[config.mk]
export PLATFORM = asap7
export DESIGN_NAME = load_store_unit
export DESIGN_NICKNAME = d
export VERILOG_FILES = /design/src/rtl/load_store_unit.sv
export SDC_FILE = /design/constraint.sdc
export NUM_CORES = 1
export LEC_CHECK = 0
export BUFFER_PORTS_ARGS = -buffer_cell BUFx2_ASAP7_75t_R
export CAP_MARGIN = 20
export CORE_MARGIN = 2
export CORE_UTILIZATION = 35
export CORNER = TC
export DETAILED_ROUTE_END_ITERATION = 8
export PLACE_DENSITY_LB_ADDON = 0.25
export SETUP_SLACK_MARGIN = 5.0
export SLEW_MARGIN = 20
export SYNTH_ARGS = -nofsm -noshare
export SYNTH_HDL_FRONTEND = slang
export SYNTH_SLANG_ARGS = --single-unit
[constraint.sdc]
# times in ps, capacitances in fF
create_clock -name clk -period 420 [get_ports clk]
set_input_delay 84 -clock clk [delete_from_list [all_inputs] [get_ports clk]]
set_output_delay 84 -clock clk [all_outputs]
set_load 1 [all_outputs]
[src/rtl/load_store_unit.sv]
// Memory-access stage: runs one load/store per request over a req/ack data bus,
// producing byte enables, lane-replicated store data and extended load data.
module load_store_unit #(
    parameter int ADDR_W      = 32,
    parameter int TIMEOUT_CYC = 255
) (
    input  logic              clk,
    input  logic              rst,
    input  logic              req_valid,
    output logic              req_ready,
    input  logic              req_we,
    input  logic [2:0]        req_funct3,
    input  logic [ADDR_W-1:0] req_addr,
    input  logic [31:0]       req_wdata,
    output logic              resp_valid,
    output logic [31:0]       resp_rdata,
    output logic              resp_err,
    output logic              busy,
    output logic              mem_req,
    output logic              mem_we,
    output logic [ADDR_W-1:0] mem_addr,
    output logic [31:0]       mem_wdata,
    output logic [3:0]        mem_be,
    input  logic              mem_ack,
    input  logic [31:0]       mem_rdata
);

    typedef enum logic [1:0] {IDLE, BUS, RESP} state_t;

    localparam int CNT_W = (TIMEOUT_CYC < 2) ? 1 : $clog2(TIMEOUT_CYC + 1);
    localparam logic [CNT_W-1:0] CNT_LAST = (TIMEOUT_CYC == 0) ? '0 : CNT_W'(TIMEOUT_CYC - 1);

    state_t              state_q, state_d;
    logic [CNT_W-1:0]    cnt_q, cnt_d;
    logic                we_q, we_d;
    logic [2:0]          funct3_q, funct3_d;
    logic [ADDR_W-1:0]   addr_q, addr_d;
    logic [31:0]         wdata_q, wdata_d;
    logic                err_q, err_d;
    logic [31:0]         rdata_q, rdata_d;

    logic                accept_err;
    logic [1:0]          off;
    logic [3:0]          lane_be;
    logic [31:0]         lane_wdata;
    logic [31:0]         shifted;
    logic [31:0]         load_data;
    logic                timeout_hit;

    always_ff @(posedge clk) begin
        if (rst) begin
            state_q  <= IDLE;
            cnt_q    <= '0;
            we_q     <= 1'b0;
            funct3_q <= '0;
            addr_q   <= '0;
            wdata_q  <= '0;
            err_q    <= 1'b0;
            rdata_q  <= '0;
        end else begin
            state_q  <= state_d;
            cnt_q    <= cnt_d;
            we_q     <= we_d;
            funct3_q <= funct3_d;
            addr_q   <= addr_d;
            wdata_q  <= wdata_d;
            err_q    <= err_d;
            rdata_q  <= rdata_d;
        end
    end

    // Stores only allow B/H/W; halfwords need even and words need 4-byte alignment.
    always_comb begin
        accept_err = 1'b0;
        case (req_funct3)
            3'b000:         accept_err = 1'b0;
            3'b001, 3'b101: accept_err = req_addr[0] | (req_we & req_funct3[2]);
            3'b010:         accept_err = |req_addr[1:0];
            3'b100:         accept_err = req_we;
            default:        accept_err = 1'b1;
        endcase
    end

    always_comb begin
        off        = addr_q[1:0];
        lane_be    = 4'b1111;
        lane_wdata = wdata_q;
        case (funct3_q[1:0])
            2'b00: begin
                lane_be    = 4'b0001 << off;
                lane_wdata = {4{wdata_q[7:0]}};
            end
            2'b01: begin
                lane_be    = off[1] ? 4'b1100 : 4'b0011;
                lane_wdata = {2{wdata_q[15:0]}};
            end
            default: begin
                lane_be    = 4'b1111;
                lane_wdata = wdata_q;
            end
        endcase
        shifted = mem_rdata >> {off, 3'b000};
        case (funct3_q)
            3'b000:  load_data = {{24{shifted[7]}}, shifted[7:0]};
            3'b100:  load_data = {24'd0, shifted[7:0]};
            3'b001:  load_data = {{16{shifted[15]}}, shifted[15:0]};
            3'b101:  load_data = {16'd0, shifted[15:0]};
            default: load_data = mem_rdata;
        endcase
        timeout_hit = (TIMEOUT_CYC != 0) && (cnt_q == CNT_LAST);
    end

    always_comb begin
        state_d  = state_q;
        cnt_d    = cnt_q;
        we_d     = we_q;
        funct3_d = funct3_q;
        addr_d   = addr_q;
        wdata_d  = wdata_q;
        err_d    = err_q;
        rdata_d  = rdata_q;
        case (state_q)
            IDLE: begin
                cnt_d   = '0;
                err_d   = 1'b0;
                rdata_d = '0;
                if (req_valid) begin
                    we_d     = req_we;
                    funct3_d = req_funct3;
                    addr_d   = req_addr;
                    wdata_d  = req_wdata;
                    err_d    = accept_err;
                    state_d  = accept_err ? RESP : BUS;
                end
            end
            BUS: begin
                // An ack arriving on the timeout cycle still completes the access.
                if (mem_ack) begin
                    rdata_d = we_q ? 32'd0 : load_data;
                    err_d   = 1'b0;
                    state_d = RESP;
                end else if (timeout_hit) begin
                    rdata_d = '0;
                    err_d   = 1'b1;
                    state_d = RESP;
                end else if (TIMEOUT_CYC != 0) begin
                    cnt_d = cnt_q + 1'b1;
                end
            end
            RESP: begin
                state_d = IDLE;
                err_d   = 1'b0;
                rdata_d = '0;
            end
            default: state_d = IDLE;
        endcase
    end

    // Every output is forced low while reset is asserted, whatever the state.
    always_comb begin
        req_ready  = 1'b0;
        busy       = 1'b0;
        resp_valid = 1'b0;
        resp_rdata = '0;
        resp_err   = 1'b0;
        mem_req    = 1'b0;
        mem_we     = 1'b0;
        mem_addr   = '0;
        mem_wdata  = '0;
        mem_be     = '0;
        if (!rst) begin
            req_ready = (state_q == IDLE);
            busy      = (state_q != IDLE);
            if (state_q == BUS) begin
                mem_req   = 1'b1;
                mem_we    = we_q;
                mem_addr  = {addr_q[ADDR_W-1:2], 2'b00};
                mem_wdata = lane_wdata;
                mem_be    = lane_be;
            end
            if (state_q == RESP) begin
                resp_valid = 1'b1;
                resp_rdata = rdata_q;
                resp_err   = err_q;
            end
        end
    end

endmodule

[asap7_excerpts/config.mk]
# Some lines of asap7/config.mk
# The design's config.mk overrides what is set with ?=.
export DONT_USE_CELLS          = *x1p*_ASAP7* *xp*_ASAP7*
export DONT_USE_CELLS          += SDF* ICG*
export IO_PLACER_H             ?= M4
export IO_PLACER_V             ?= M5
export PLACE_DENSITY ?= 0.60
export MIN_ROUTING_LAYER       ?= M2
export MIN_CLK_ROUTING_LAYER   ?= M4
export MAX_ROUTING_LAYER       ?= M7
[asap7_excerpts/tech.lef]
# Some lines of asap7/lef/asap7_tech_1x_201209.lef
LAYER M2
  TYPE ROUTING ;
  DIRECTION HORIZONTAL ;
  WIDTH 0.018 ;
  PITCH 0.045 0.036 ;
END M2
LAYER M3
  TYPE ROUTING ;
  DIRECTION VERTICAL ;
  PITCH 0.036 ;
  WIDTH 0.018 ;
END M3
LAYER M4
  TYPE ROUTING ;
  DIRECTION HORIZONTAL ;
  PITCH 0.048 ;
  WIDTH 0.024 ;
END M4
LAYER M5
  TYPE ROUTING ;
  DIRECTION VERTICAL ;
  PITCH 0.048 ;
  WIDTH 0.024 ;
END M5
LAYER M6
  TYPE ROUTING ;
  DIRECTION HORIZONTAL ;
  PITCH 0.064 ;
  WIDTH 0.032 ;
END M6
LAYER M7
  TYPE ROUTING ;
  DIRECTION VERTICAL ;
  PITCH 0.064 ;
  WIDTH 0.032 ;
  TYPE ROUTING ;
  DIRECTION VERTICAL ;
END M7
# Some lines of asap7/lef/asap7sc7p5t_28_R_1x_220121a.lef
SITE asap7sc7p5t
  CLASS CORE ;
  SIZE 0.054 BY 0.270 ;
END asap7sc7p5t
[asap7_excerpts/setRC.tcl]
# Some lines of asap7/setRC.tcl
# kohm/um and fF/um, for estimates until the routed wires are extracted.
set_layer_rc -layer M2 -resistance 4.62311E-02 -capacitance 1.84542E-01
set_layer_rc -layer M3 -resistance 3.63251E-02 -capacitance 1.53955E-01
set_layer_rc -layer M4 -resistance 2.03083E-02 -capacitance 1.89434E-01
set_layer_rc -layer M5 -resistance 1.93005E-02 -capacitance 1.71593E-01
set_layer_rc -layer M6 -resistance 1.18619E-02 -capacitance 1.76146E-01
set_layer_rc -layer M7 -resistance 1.25311E-02 -capacitance 1.47030E-01
set_wire_rc -signal -resistance 3.23151E-02 -capacitance 1.73323E-01
set_wire_rc -clock -resistance 5.13971E-02 -capacitance 1.44549E-01
[asap7_excerpts/cells.lib]
/* Parts of the Liberty data used for synthesis and timing (excerpt, values as in the source). It
   holds, for a selection of cell families, the type with the most total area after synthesis of the
   first run. It also covers part of the worst setup path after synthesis of the first run. Some of
   that path's arcs have their delay table, in full. Further tables are examples, with their first
   few index points only. All files have the units and conditions of the first. Other cells,
   attributes and tables are omitted. */
/* asap7/lib/NLDM/asap7sc7p5t_INVBUF_RVT_TT_nldm_220122.lib.gz */
library (asap7sc7p5t_INVBUF_RVT_TT_nldm_211120) {
  delay_model : table_lookup;
  capacitive_load_unit (1,ff);
  leakage_power_unit : "1pW";
  time_unit : "1ps";
  voltage_unit : "1V";
  nom_temperature : 25;
  nom_voltage : 0.7;
  operating_conditions (PVT_0P7V_25C) {
    process : 1;
    temperature : 25;
    voltage : 0.7;
  }
  lu_table_template (delay_template_7x7_x1) {
    variable_1 : input_net_transition;
    variable_2 : total_output_net_capacitance;
  }
  cell (BUFx2_ASAP7_75t_R) {
    area : 0.0729;
    pin (Y) {
      direction : output;
      function : "A";
      max_capacitance : 92.16;
      timing () {
        related_pin : "A";
        timing_sense : positive_unate;
        timing_type : combinational;
        cell_rise (delay_template_7x7_x1) {
          index_1 ("5, 10, 20, 40, 80, 160, 320");
          index_2 ("1.44, 2.88, 5.76, 11.52, 23.04, 46.08, 92.16");
          values ( \
            "17.1391, 20.4947, 26.5415, 38.1179, 60.9729, 106.576, 197.685", \
            "18.9382, 22.2233, 28.3809, 39.8884, 62.7182, 108.327, 199.436", \
            "22.2077, 25.515, 31.5351, 43.0399, 65.9169, 111.526, 202.637", \
            "27.6291, 31.04, 37.1229, 48.6769, 71.4952, 117.088, 208.215", \
            "34.9755, 38.488, 44.615, 56.2311, 79.1033, 124.755, 215.846", \
            "44.65, 48.4698, 54.6971, 66.3408, 89.2373, 135.164, 226.117", \
            "56.8816, 61.3067, 67.9985, 79.7046, 102.412, 148.057, 239.265" \
          );
        }
      }
    }
    pin (A) {
      direction : input;
      capacitance : 0.534279;
      rise_capacitance : 0.534279;
      fall_capacitance : 0.53423;
    }
  }
  cell (INVx1_ASAP7_75t_R) {
    area : 0.04374;
    pin (Y) {
      direction : output;
      function : "!A";
      max_capacitance : 46.08;
      timing () {
        related_pin : "A";
        timing_sense : negative_unate;
        timing_type : combinational;
        cell_rise (delay_template_7x7_x1) {
          index_1 ("5, 10, 20, 40, 80, 160, 320");
          index_2 ("0.72, 1.44, 2.88, 5.76, 11.52, 23.04, 46.08");
          values ( \
            "6.90715, 9.84125, 15.5755, 26.9756, 49.6911, 95.0852, 185.841", \
            "8.69936, 11.6159, 17.3129, 28.738, 51.4415, 96.774, 187.526", \
            "11.5932, 15.2686, 21.1646, 32.4575, 55.0418, 100.506, 191.151", \
            "15.6899, 20.6986, 28.2361, 39.9619, 62.513, 107.798, 198.791", \
            "21.0838, 28.1233, 38.7407, 54.3196, 77.9532, 123.03, 213.516", \
            "28.5652, 38.3047, 53.061, 74.7708, 106.1, 154.007, 243.749", \
            "38.8422, 52.0426, 72.259, 102.852, 146.785, 210.057, 305.864" \
          );
        }
      }
    }
    pin (A) {
      direction : input;
      capacitance : 0.619928;
      rise_capacitance : 0.619928;
      fall_capacitance : 0.619647;
    }
  }
}
/* asap7/lib/NLDM/asap7sc7p5t_OA_RVT_TT_nldm_211120.lib.gz */
library (asap7sc7p5t_OA_RVT_TT_nldm_211120) {
  cell (OA211x2_ASAP7_75t_R) {
    area : 0.11664;
    leakage_power () {
      value : 158.446;
    }
    pin (Y) {
      direction : output;
      function : "(A1 * B * C) + (A2 * B * C)";
      max_capacitance : 92.16;
    }
    pin (A1) {
      direction : input;
      capacitance : 0.488092;
      rise_capacitance : 0.483123;
      fall_capacitance : 0.488092;
    }
    pin (A2) {
      direction : input;
      capacitance : 0.516908;
      rise_capacitance : 0.516651;
      fall_capacitance : 0.516908;
    }
    pin (B) {
      direction : input;
      capacitance : 0.393812;
      rise_capacitance : 0.393812;
      fall_capacitance : 0.387549;
    }
    pin (C) {
      direction : input;
      capacitance : 0.404454;
      rise_capacitance : 0.404454;
      fall_capacitance : 0.395856;
    }
  }
}
/* asap7/lib/NLDM/asap7sc7p5t_SEQ_RVT_TT_nldm_220123.lib */
library (asap7sc7p5t_SEQ_RVT_TT_nldm_220123) {
  power_lut_template (passive_power_template_7x1) {
    variable_1 : input_transition_time;
  }
  cell (DFFHQNx1_ASAP7_75t_R) {
    area : 0.2916;
    leakage_power () {
      value : 229.737;
    }
    pin (QN) {
      direction : output;
      function : "IQN";
      max_capacitance : 46.08;
    }
    pin (CLK) {
      direction : input;
      capacitance : 0.474736;
      rise_capacitance : 0.474467;
      fall_capacitance : 0.474736;
      internal_power () {
        when : "(!D * !QN)";
        fall_power (passive_power_template_7x1) {
          index_1 ("5, 10");
          values ( \
            "0.573837, 0.570405" \
          );
        }
      }
    }
    pin (D) {
      direction : input;
      capacitance : 0.558822;
      rise_capacitance : 0.558822;
      fall_capacitance : 0.555706;
    }
    ff (IQN,IQNN) {
      clocked_on : "CLK";
      next_state : "!D";
    }
  }
}
/* asap7/lib/NLDM/asap7sc7p5t_SIMPLE_RVT_TT_nldm_211120.lib.gz */
library (asap7sc7p5t_SIMPLE_RVT_TT_nldm_211120) {
  cell (AND2x2_ASAP7_75t_R) {
    area : 0.08748;
    leakage_power () {
      value : 149.786;
    }
    pin (Y) {
      direction : output;
      function : "(A * B)";
      max_capacitance : 92.16;
    }
    pin (A) {
      direction : input;
      capacitance : 0.483326;
      rise_capacitance : 0.483326;
      fall_capacitance : 0.470103;
    }
    pin (B) {
      direction : input;
      capacitance : 0.526322;
      rise_capacitance : 0.526025;
      fall_capacitance : 0.526322;
    }
  }
  cell (NAND2x1_ASAP7_75t_R) {
    area : 0.08748;
    leakage_power () {
      value : 91.2355;
    }
    pin (Y) {
      direction : output;
      function : "(!A) + (!B)";
      max_capacitance : 46.08;
    }
    pin (A) {
      direction : input;
      capacitance : 0.990183;
      rise_capacitance : 0.990183;
      fall_capacitance : 0.953971;
    }
    pin (B) {
      direction : input;
      capacitance : 0.990331;
      rise_capacitance : 0.988843;
      fall_capacitance : 0.990331;
    }
  }
  cell (NOR2x1_ASAP7_75t_R) {
    area : 0.08748;
    leakage_power () {
      value : 82.0628;
    }
    pin (Y) {
      direction : output;
      function : "(!A * !B)";
      max_capacitance : 46.08;
    }
    pin (A) {
      direction : input;
      capacitance : 1.00136;
      rise_capacitance : 0.963743;
      fall_capacitance : 1.00136;
    }
    pin (B) {
      direction : input;
      capacitance : 1.01718;
      rise_capacitance : 1.01718;
      fall_capacitance : 1.01471;
    }
  }
}
* Word level (Yosys, flattened, before mapping)
Index checks and enable logic that the tools add are counted.
** Cells by class
- Add/sub/neg operators :: 1
- Multipliers :: 0
- Div/mod/pow operators :: 0
- $lt $le $gt $ge :: 0
- Equal/unequal tests :: 15
- Shift operators :: 2
- Muxes and demuxes :: 39
- Bitwise logic cells :: 2
- Reductions and logical operators :: 16
** Operators with widths (count)
- 2-to-1 mux 32 bit :: 9
- one-hot mux 32 bit (2 select lines) :: 2
- one-hot mux 32 bit (4 select lines) :: 1
- right shift 32 x 5 -> 16 bit :: 1
- 2-to-1 mux 8 bit :: 2
- one-hot mux 8 bit (2 select lines) :: 1
- 2-to-1 mux 1 bit :: 13
- equality test 3 bit (second input constant) :: 4
- 2-to-1 mux 4 bit :: 3
- adder 8 x 1 -> 8 bit (second input constant) :: 1
- equality test 8 bit (second input constant) :: 1
- 2-to-1 mux 2 bit :: 4
- one-hot mux 4 bit (2 select lines) :: 1
- AND reduction 2 bit :: 4
- equality test 3 x 1 -> 1 bit (second input constant) :: 2
- logical NOT 3 bit :: 2
- != test 2 bit (second input constant) :: 3
- nonzero test 2 bit :: 3
- OR reduction 2 bit :: 3
- equality test 2 x 1 -> 1 bit (second input constant) :: 2
- logical NOT 2 bit :: 2
- one-hot mux 1 bit (4 select lines) :: 1
- one-hot mux 2 bit (2 select lines) :: 1
- left shift 1 x 2 -> 4 bit (first input constant) :: 1
- other kinds (8) :: 8
** Word-level totals
- Flip-flop bits (word level) :: 111
- Bits in latches :: 0
- Bits in writable memories :: 0
- ROM bits :: 0
- Input bits :: 104
- Output and inout bits :: 106
- Logic and storage cells :: 83
- Memories :: 0

* Depth between registers and ports, before layout
Gate-level depths: netlist of the first run.
- Depth in word-level cells :: 6
- Gate-level depth with buffers :: 7
- Depth with buffers taken out :: 5

* Least setup slack after synthesis of the first run
Ideal clock, no wire load.
- Kind :: input -> output
- From :: input rst
- To :: output mem_wdata[23]
- Data arrival time :: 226.6 ps
- Required time :: 336.0 ps
- Slack :: 109.4 ps
- Stages :: 5
- Path buffers :: 2
- Path through :: OR3x1 -> BUFx2 -> INVx1 -> BUFx2 -> OA211x2
** Between the ends
- Word-level cells in the longest chain between the ends :: 1
** Ends and longest elaborated chain
- start, declared :: line 8 : input logic rst,
- 2-to-1 mux 32 bit :: line 171 : if (!rst) begin
- end, declared :: line 22 : output logic [31:0] mem_wdata,
No other way between the ends.

* Final worst setup path of the first run
- From :: register state_q[1]
- To :: output mem_wdata[14]
** Between the ends
- Word-level cells in the longest chain between the ends :: 3
** Ends and longest elaborated chain
- start, declared :: line 33 : state_t state_q, state_d;
- start signal, assigned :: line 61 : state_q <= state_d;
- equality test 2 x 1 -> 1 bit :: line 174 : if (state_q == BUS) begin
- 2-to-1 mux 32 bit :: line 174
- 2-to-1 mux 32 bit :: line 171
No other way between the ends.

* The excerpt's cells in the synthesized netlist of the first run
** Cells by type
- DFFHQNx1 :: count 111, total area 32.368 sq um
- OA211x2 :: count 98, total area 11.431 sq um
- NAND2x1 :: count 89, total area 7.786 sq um
- NOR2x1 :: count 72, total area 6.299 sq um
- AND2x2 :: count 54, total area 4.724 sq um
- BUFx2 :: count 52, total area 3.791 sq um
- INVx1 :: count 55, total area 2.406 sq um
- other types (24) :: count 166, total area 18.517 sq um
- total :: count 697, total area 87.320 sq um

* Worst setup path after synthesis of the first run, arc by arc
Ideal clock, no wire load.
** Start of the path
- Kind :: input -> output
- Arrival at the input port :: 84.0 ps
** Arc by arc
- OR3x1 :: arc C to Y, transitions fall to fall, input slew 0.0 ps, load 0.53 fF, arc delay 25.9 ps, output arrival 109.9 ps
- BUFx2 :: arc A to Y, transitions fall to fall, input slew 10.8 ps, load 5.40 fF, arc delay 28.1 ps, output arrival 138.0 ps
- INVx1 :: arc A to Y, transitions fall to rise, input slew 22.5 ps, load 3.09 fF, arc delay 22.9 ps, output arrival 160.9 ps
- BUFx2 :: arc A to Y, transitions rise to rise, input slew 31.4 ps, load 5.60 fF, arc delay 34.4 ps, output arrival 195.3 ps
- OA211x2 :: arc B to Y, transitions rise to rise, input slew 28.5 ps, load 1.00 fF, arc delay 31.3 ps, output arrival 226.6 ps
** End of the path
- Data arrival time :: 226.6 ps
- Required time :: 336.0 ps
- Slack :: 109.4 ps

==> impl_metrics.json, run 1 <==
{
  "startpoint_type": "flop",
  "synthDistinctLibCells": 31,
  "min_path_cells": 2,
  "maxSlewHeadroom_pct": 42.1,
  "hold_ws_ps": 29.5,
  "fillers": 1251,
  "worst_slew_pin_slew_ps": 185,
  "path_buf_inv": 5,
  "overflow": 0,
  "reg2reg_depth": 6,
  "ios": 210,
  "status": "finished clean",
  "grt_pass1_vias": 6305,
  "grt_max_degree": 70,
  "wl_um": 2500,
  "path_clk_slew_ps": 34,
  "synth-main-ff-cell": "DFFHQNx1",
  "vias_per_cell": 7.13,
  "crit_family": "buffers and inverters",
  "arrival_ps": 313,
  "finalSetupTns_ps": 0,
  "endpoint_kind": "output port",
  "rsz0062_at_grt": "false",
  "layout_common_cells": "BUFx2, DFFHQNx1, OA211x2",
  "vias": 7085,
  "r2r_slack_ps": 105,
  "cts_tree": "done",
  "io_buffers": 207,
  "ant_nets": 0,
  "grt_use_total_pct": 7.43,
  "fin_crit_ps": 397,
  "fin_worst_skew_ps": 5.98,
  "crit_chain": "BUFx4f > INVx2 > OR3x1 > INVx1 > BUFx5 > OA211x2 > BUFx2",
  "drv_slew": 0,
  "h-tree-depth": 3,
  "hold_start": "rst",
  "ir_drop_v": 0.00202,
  "synth-seq-cells": 111,
  "die_area_um2": 392,
  "leakagePower_nw": 92.9,
  "fp-row-count": 57,
  "wl_m3_um": 1000,
  "drive_above_1_share_pct": 49.1,
  "crit_required_ps": 336,
  "layout.nets": 978,
  "period_share_pct": 94.5,
  "drv_cap": 0,
  "synth-warning-count": 1,
  "crit_path_max_fanout": 25,
  "critPathSlowestCell": "DFFHQNx1",
  "place_congestion": 0.568,
  "numCtsBuffers": 9,
  "first_pass_iters": 4,
  "clock_path_buffers": 2,
  "hold_class": "primary input to flop",
  "m2Wirelength_um": 961,
  "timing.final.ws_setup_ps": 22.9,
  "hold_viol_final": 0,
  "fmax_ghz": 2.52,
  "yosysSeqAreaShare_pct": 37.1,
  "core_area_um2": 242,
  "remaining_drc_errors": 0,
  "regToRegEndpoint": "wdata_q[12]",
  "synth_area_um2": 87.3,
  "min_to": "state_q[0]",
  "place_ws_ps": 78.1,
  "syn2layout_area_growth_pct": 20.2,
  "initial_utilization_pct": 36.1,
  "synthCells": 697,
  "powerDensity_mw_per_mm2": 6550,
  "cts-root-buf": "BUFx4",
  "insertion_delay_ps": 70,
  "avgSynthCellArea_um2": 0.125,
  "path_class": "flop to output port",
  "dp_hpwl_um": 1880,
  "slowest_delay_ps": 57,
  "wl_per_cell_um": 2.51,
  "r2r-start": "state_q[1]",
  "postCtsHoldBufs": 0,
  "num_antenna_cells": 0,
  "wl_m4_um": 389,
  "grt_pass1_wl_um": 3660,
  "setup_viol": 0,
  "ys_async_sr_fraction_pct": 0,
  "layout_commonest_cell": "BUFx2",
  "die_w_um": 19.8,
  "die_h_um": 19.8,
  "cts.sink_count": 111,
  "drtIter0Drc": 283
}
## routing by layer
metal | share of wire [%] | vias up | track usage (%)
M1 | - | 2779 | -
M2 | 39 | 3694 | 16.4
M3 | 40 | 490 | 12.3
M4 | 16 | 120 | 5.29
M5 | 5.7 | 2 | 2.88
M6 | 0 | 0 | 0
M7 | 0 | - | 0
## state kept, by name, indices dropped and copies added (netlist names)
register,cells
cnt_q,8
err_q,1
funct3_q,3
we_q,1
rdata_q,32
state_q,2
addr_q,32
wdata_q,32
## worst reg2reg max path, stage delays in order (launching register included)
cell,delay [ps]
DFFHQNx1,58
BUFx4f,28
INVx2,16
OR3x1,75
BUFx6f,57
NAND2x1,40
OA211x2,29
## cell type report
| type | instances | area (um^2) | share of cell area (%) |
|---|---|---|---|
| timing repair buffer | 229 | 17.2 | 16.4 |
| clock buffer | 9 | 0.919 | 0.875 |
| tie | 2 | 0.0875 | 0.0833 |
| inverter | 57 | 2.55 | 2.43 |
| multi-input combinational | 464 | 47.4 | 45.2 |
| tap | 114 | 3.32 | 3.17 |
| clock inverter | 7 | 1.09 | 1.04 |
| sequential | 111 | 32.4 | 30.9 |
## power by group
part	leakage (nW)	total [mW]	switching (mW)	internal, mW
combinational	66.1	0.166	0.0833	0.0827
clock	1.88	0.166	0.117	0.0493
sequential	24.9	0.355	0.0182	0.337
## per-stage QoR
step	utilization [%]	power [mW]	area, um^2	cells
floorplan	-	0.499	87.4	698
global placement	42.5	0.534	103	976
detailed placement	42.5	0.534	103	976
CTS	43.3	0.691	105	992
global route	43.4	0.710	105	993
finish	43.4	0.687	105	993
## synthesized netlist by cell type, drive strengths merged, types with 7 or more instances
library cell	instances	share of area, %
NAND2	89	8.9
OA21	13	1.5
AO32	33	4.4
OR2	9	0.90
DFFHQN	111	37
AND2	54	5.4
AND4	7	0.83
AOI211	8	1.6
AO21	17	1.7
INV	57	2.9
OA211	98	13
NOR2	72	7.2
AO22	15	2.3
OR3	23	2.3
BUF	64	5.7
AO221	9	1.5
## kinds of logic after synthesis
group / after synthesis / share of synthesized area [%]
and+or+nand+nor: 261 / 26.3
AOI/OAI and AO/OA: 199 / 27.2
buffers and inverters: 121 / 8.60
DFF: 111 / 37.1
xor gates and xnor gates: 4 / 0.735
other: 1 / 0.0501
## repair_timing
item,in CTS,in global routing
gates resized for setup,3,3
setup buffers,0,1
endpoints found under the setup margin,46,86
## worst max-delay path by stage
stage                          endpoint  slack, ps  startpoint  cells after the start
after floorplan           mem_wdata[23]        109         rst                      5
after global placement    mem_wdata[16]         80         rst                      6
after detailed placement  mem_wdata[23]         78         rst                      6
after CTS                     mem_be[1]          7  state_q[1]                      6
after global routing      mem_wdata[11]          5  state_q[1]                      7
final                     mem_wdata[14]         23  state_q[1]                      7
Power figures use the tool's default switching activity.
==> run 2: changes to the inputs <==
==> constraint.sdc (replaced) <==
# times in ps, capacitances in fF
create_clock -name clk -period 420 [get_ports clk]
set_input_delay 126 -clock clk [delete_from_list [all_inputs] [get_ports clk]]
set_output_delay 126 -clock clk [all_outputs]
set_load 1 [all_outputs]
==> run 2 against run 1 <==
Net effect:
- critical path depth shrank 2
- largest cell class unchanged
- critical endpoint is now mem_be[0]
- clock power is 19% higher
- register-to-register slack hardly changed
- non-clock buffer count grew 6
- global-route usage barely moved
- critical path type is now primary input to output port
==> impl_metrics.json, run 2 (same netlist as run 1, synthesis figures left out) <==
{
  "status": "finished clean",
  "slowest_delay_ps": 55,
  "numCtsBuffers": 9,
  "fin_area_um2": 108,
  "layout_commonest_cell": "BUFx2",
  "crit_chain": "BUFx2 > OR3x1 > BUFx4 > NOR2x1 > BUFx2",
  "initial_utilization_pct": 36.1,
  "startpoint_type": "primary input",
  "ir_drop_v": 0.00192,
  "r2r_slack_ps": 105,
  "fin_cells": 999,
  "wl_per_cell_um": 2.54,
  "h-tree-depth": 3,
  "leakagePower_nw": 98.9,
  "place_congestion": 0.564,
  "min_path_cells": 2,
  "period_share_pct": 99.4,
  "layout.nets": 984,
  "grt_use_total_pct": 7.48,
  "wl_m4_um": 383,
  "overflow": 0,
  "hold_viol_final": 0,
  "setup_viol": 0,
  "die_area_um2": 392,
  "cts-root-buf": "BUFx4",
  "rsz0062_at_grt": "true",
  "drv_slew": 0,
  "maxSlewHeadroom_pct": 40.1,
  "remaining_drc_errors": 0,
  "powerDensity_mw_per_mm2": 6730,
  "fmax_ghz": 2.39,
  "die_h_um": 19.8,
  "drtIter0Drc": 256,
  "hold_class": "flop to flop",
  "arrival_ps": 292,
  "fp-row-count": 57,
  "crit_required_ps": 294,
  "ios": 210,
  "fin_crit_ps": 418,
  "fillers": 1298,
  "io_buffers": 207,
  "worst_slew_pin_slew_ps": 192,
  "crit_family": "buffers and inverters",
  "path_buf_inv": 3,
  "hold_ws_ps": 68.3,
  "ant_nets": 0,
  "cp-startpoint": "rst",
  "num_antenna_cells": 0,
  "wl_m3_um": 1050,
  "insertion_delay_ps": 71,
  "grt_pass1_wl_um": 3710,
  "postCtsHoldBufs": 0,
  "drive_above_1_share_pct": 50.6,
  "cts.sink_count": 111,
  "crit_path_frequent_cell": "BUFx2",
  "drv_cap": 0,
  "crit_path_max_fanout": 21,
  "grt_pass1_vias": 6475,
  "reg_top3": "addr_q x32, rdata_q x32, wdata_q x32",
  "dp_hpwl_um": 1860,
  "total_power_mw": 0.724,
  "dp.cells": 974,
  "layout_common_cells": "BUFx2, DFFHQNx1, OA211x2",
  "endpoint_kind": "output port",
  "core_area_um2": 242,
  "path_depth": 5,
  "reg2reg_depth": 6,
  "m2Wirelength_um": 978,
  "path_clk_slew_ps": 32,
  "cp-endpoint": "mem_be[0]",
  "postPlaceCellArea_um2": 103,
  "fin_worst_skew_ps": 6.53,
  "wl_um": 2540,
  "r2r-start": "cnt_q[2]",
  "regToRegEndpoint": "err_q",
  "grt_max_degree": 87,
  "vias": 7123,
  "critPathSlowestCell": "BUFx4",
  "path_class": "primary input to output port",
  "vias_per_cell": 7.13,
  "clock_path_buffers": 2,
  "syn2layout_area_growth_pct": 23.2,
  "first_pass_iters": 4,
  "cts_tree": "done",
  "die_w_um": 19.8
}
run 2: per-layer routing:
| metal | vias up | GRT usage (%) | share of wire (%) |
|---|---|---|---|
| M4 | 104 | 5.36 | 15 |
| M3 | 473 | 12.7 | 41 |
| M2 | 3755 | 16.6 | 39 |
| M1 | 2791 | - | - |
| M7 | - | 0 | 0 |
| M5 | 0 | 2.52 | 5.1 |
| M6 | 0 | 0 | 0 |
run 2: per-stage QoR:
stage | setup TNS [ps] | setup WS, ps | utilization [%]
after floorplan | 0 | 25.4 | -
after global placement | 0 | 10.2 | 42.5
after detailed placement | 0 | 10.3 | 42.5
after CTS | 0 | 0.788 | 43.8
after global routing | -219 | -9.74 | 44.5
final | 0 | 2.42 | 44.5
run 2: report_power, final:
part / leakage [nW] / total (mW) / internal (mW) / switching, mW
clock network: 2.75 / 0.197 / 0.0808 / 0.116
registers: 24.9 / 0.355 / 0.337 / 0.0184
logic: 71.2 / 0.172 / 0.0868 / 0.0850
run 2: area by class of cell:
type / instances / area [um^2] / area share, %
clock buffer: 11 / 1.56 / 1.45
clock inverter: 5 / 0.948 / 0.881
inverter: 57 / 2.58 / 2.40
multi-input combinational: 464 / 47.9 / 44.5
sequential: 111 / 32.4 / 30.1
tap: 114 / 3.32 / 3.09
tie: 2 / 0.0875 / 0.0813
timing repair buffer: 235 / 18.8 / 17.5
run 2: worst min-delay path: stages (launching register included):
cell      delay (ps)
DFFHQNx1          59
NAND2x1           11
AND4x1            17
run 2: timing repair:
item                                    CTS  global route
endpoints found under the setup margin  101            93
cloned                                    0             3
setup buffers                             5             1
pin swaps                                 0             3
resized for setup                         9            43
run 2: worst min path at each step:
stage | from | endpoint | slack [ps]
finish | err_q | err_q | 68
global route | err_q | err_q | 71
CTS | err_q | err_q | 69
detailed placement | err_q | err_q | 70
global placement | err_q | err_q | 70
floorplan | err_q | err_q | 67
==> run 3: changes to the inputs <==
==> constraint.sdc (replaced) <==
# times in ps, capacitances in fF
create_clock -name clk -period 420 [get_ports clk]
set_input_delay 21 -clock clk [delete_from_list [all_inputs] [get_ports clk]]
set_output_delay 21 -clock clk [all_outputs]
set_load 1 [all_outputs]
==> run 3 against run 2 <==
Net effect:
- global-route usage rose by 0.13 points
- non-clock buffer count rose by 139
- flip-flop and latch count did not move
- critical endpoint is now mem_wdata[11]
- setup slack improved by 25 ps
- critical path type is now flop to output port
- highest routed layer unchanged
- sequential power barely moved
==> impl_metrics.json, run 3 (same netlist as run 1, synthesis figures left out) <==
{
  "wl_um": 2570,
  "endpoint_kind": "output port",
  "initial_utilization_pct": 36.1,
  "path_clk_slew_ps": 33,
  "dp_hpwl_um": 1840,
  "status": "finished clean",
  "overflow": 0,
  "drv_cap": 0,
  "insertion_delay_ps": 70,
  "worst_slew_pin_slew_ps": 163,
  "wl_per_cell_um": 2.26,
  "arrival_ps": 371,
  "path_class": "flop to output port",
  "crit_required_ps": 399,
  "syn2layout_area_growth_pct": 33.5,
  "layout_commonest_cell": "BUFx2",
  "multiInputGateArea_um2": 47.4,
  "rsz0062_at_grt": "false",
  "drv_slew": 0,
  "finalSetupTns_ps": 0,
  "crit_path_max_fanout": 25,
  "postCtsSetupBuffers": 0,
  "first_pass_iters": 3,
  "drive_above_1_share_pct": 56.3,
  "utilization_pct": 48.2,
  "ant_nets": 0,
  "die_w_um": 19.8,
  "fillers": 1281,
  "remaining_drc_errors": 0,
  "grt_pass1_wl_um": 3830,
  "cts_tree": "done",
  "maxSlewHeadroom_pct": 49.0,
  "powerDensity_mw_per_mm2": 6730,
  "fin_crit_ps": 392,
  "die_area_um2": 392,
  "fp-row-count": 57,
  "vias": 7769,
  "ios": 210,
  "hold_viol_final": 0,
  "fin_cells": 1138,
  "numCtsBuffers": 9,
  "cts.sink_count": 111,
  "r2r_slack_ps": 91,
  "hold_class": "primary input to flop",
  "drtIter0Drc": 282,
  "grt_pass1_vias": 7110,
  "num_antenna_cells": 0,
  "startpoint_type": "flop",
  "fin_worst_skew_ps": 6.25,
  "core_area_um2": 242,
  "h-tree-depth": 3,
  "fmax_ghz": 2.55,
  "layout_common_cells": "BUFx2, DFFHQNx1, OA211x2",
  "seq_area_um2": 32.4,
  "reg_top3": "addr_q x32, rdata_q x32, wdata_q x32",
  "dp.cells": 969,
  "grt_max_degree": 69,
  "leakagePower_nw": 104,
  "grt_use_total_pct": 7.60,
  "die_h_um": 19.8,
  "clock_path_buffers": 2,
  "setup_viol": 0,
  "cts-root-buf": "BUFx4",
  "period_share_pct": 93.4,
  "vias_per_cell": 6.83,
  "io_buffers": 207,
  "layout.nets": 1123,
  "ir_drop_v": 0.00221,
  "place_congestion": 0.563,
  "total_power_mw": 0.785
}
## run 3: cell types whose count changed in the layout (fill, tap and decap cells not counted), sizes merged
cell	before	now
INV	60	58
BUF	246	387
## run 3: layer usage
metal / vias up / wire [um] / GRT usage, %
M1: 3069 / - / -
M2: 4076 / 1020 / 17.5
M3: 517 / 1090 / 13.4
M4: 107 / 336 / 4.02
M5: 0 / 119 / 2.58
M6: 0 / 0 / 0
M7: - / 0 / 0
## run 3: final timing paths
| path | from | end | cells past startpoint |
|---|---|---|---|
| worst max-delay path | state_q[1] | mem_wdata[11] | 5 |
| worst min-delay path | mem_rdata[5] | rdata_q[5] | 4 |
| worst max register to register | state_q[0] | addr_q[26] | 5 |
| worst min register to register | err_q | err_q | 2 |
## run 3: timing repair
action	4_1_cts	5_1_grt
hold endpoints to repair	80	3
endpoints found under the setup margin	0	29
hold buffers	150	3
resized for setup	0	2
## run 3: cell type report
cell class	count	share of cell area, %
Clock inverter	3	0.663
Multi-Input combinational cell	464	40.7
Tap cell	114	2.85
Clock buffer	13	2.09
Sequential cell	111	27.8
Tie cell	2	0.0750
Inverter	57	2.18
Timing Repair Buffer	374	23.7
## run 3: critical path, cell delays in order, from the launching register on
cell,delay (ps)
DFFHQNx2,86
INVx1,33
OR3x1,24
INVx1,52
OA211x2,75
BUFx2,22
## run 3: where the power goes
part / switching, mW / internal, mW
sequential: 0.0188 / 0.337
clock: 0.116 / 0.125
combinational: 0.0886 / 0.0999
## run 3: stage by stage
| step | cell area [um^2] | hold WS, ps | setup slack, ps |
|---|---|---|---|
| 2_1_floorplan | 87.4 | 18.2 | 166 |
| 3_3_place_gp | 102 | 45.9 | 93.9 |
| 3_5_place_dp | 102 | 46.8 | 93.9 |
| 4_1_cts | 116 | 0.413 | 11.6 |
| 5_1_grt | 117 | 0.191 | 9.91 |
| 6_report | 117 | 4.74 | 27.5 |
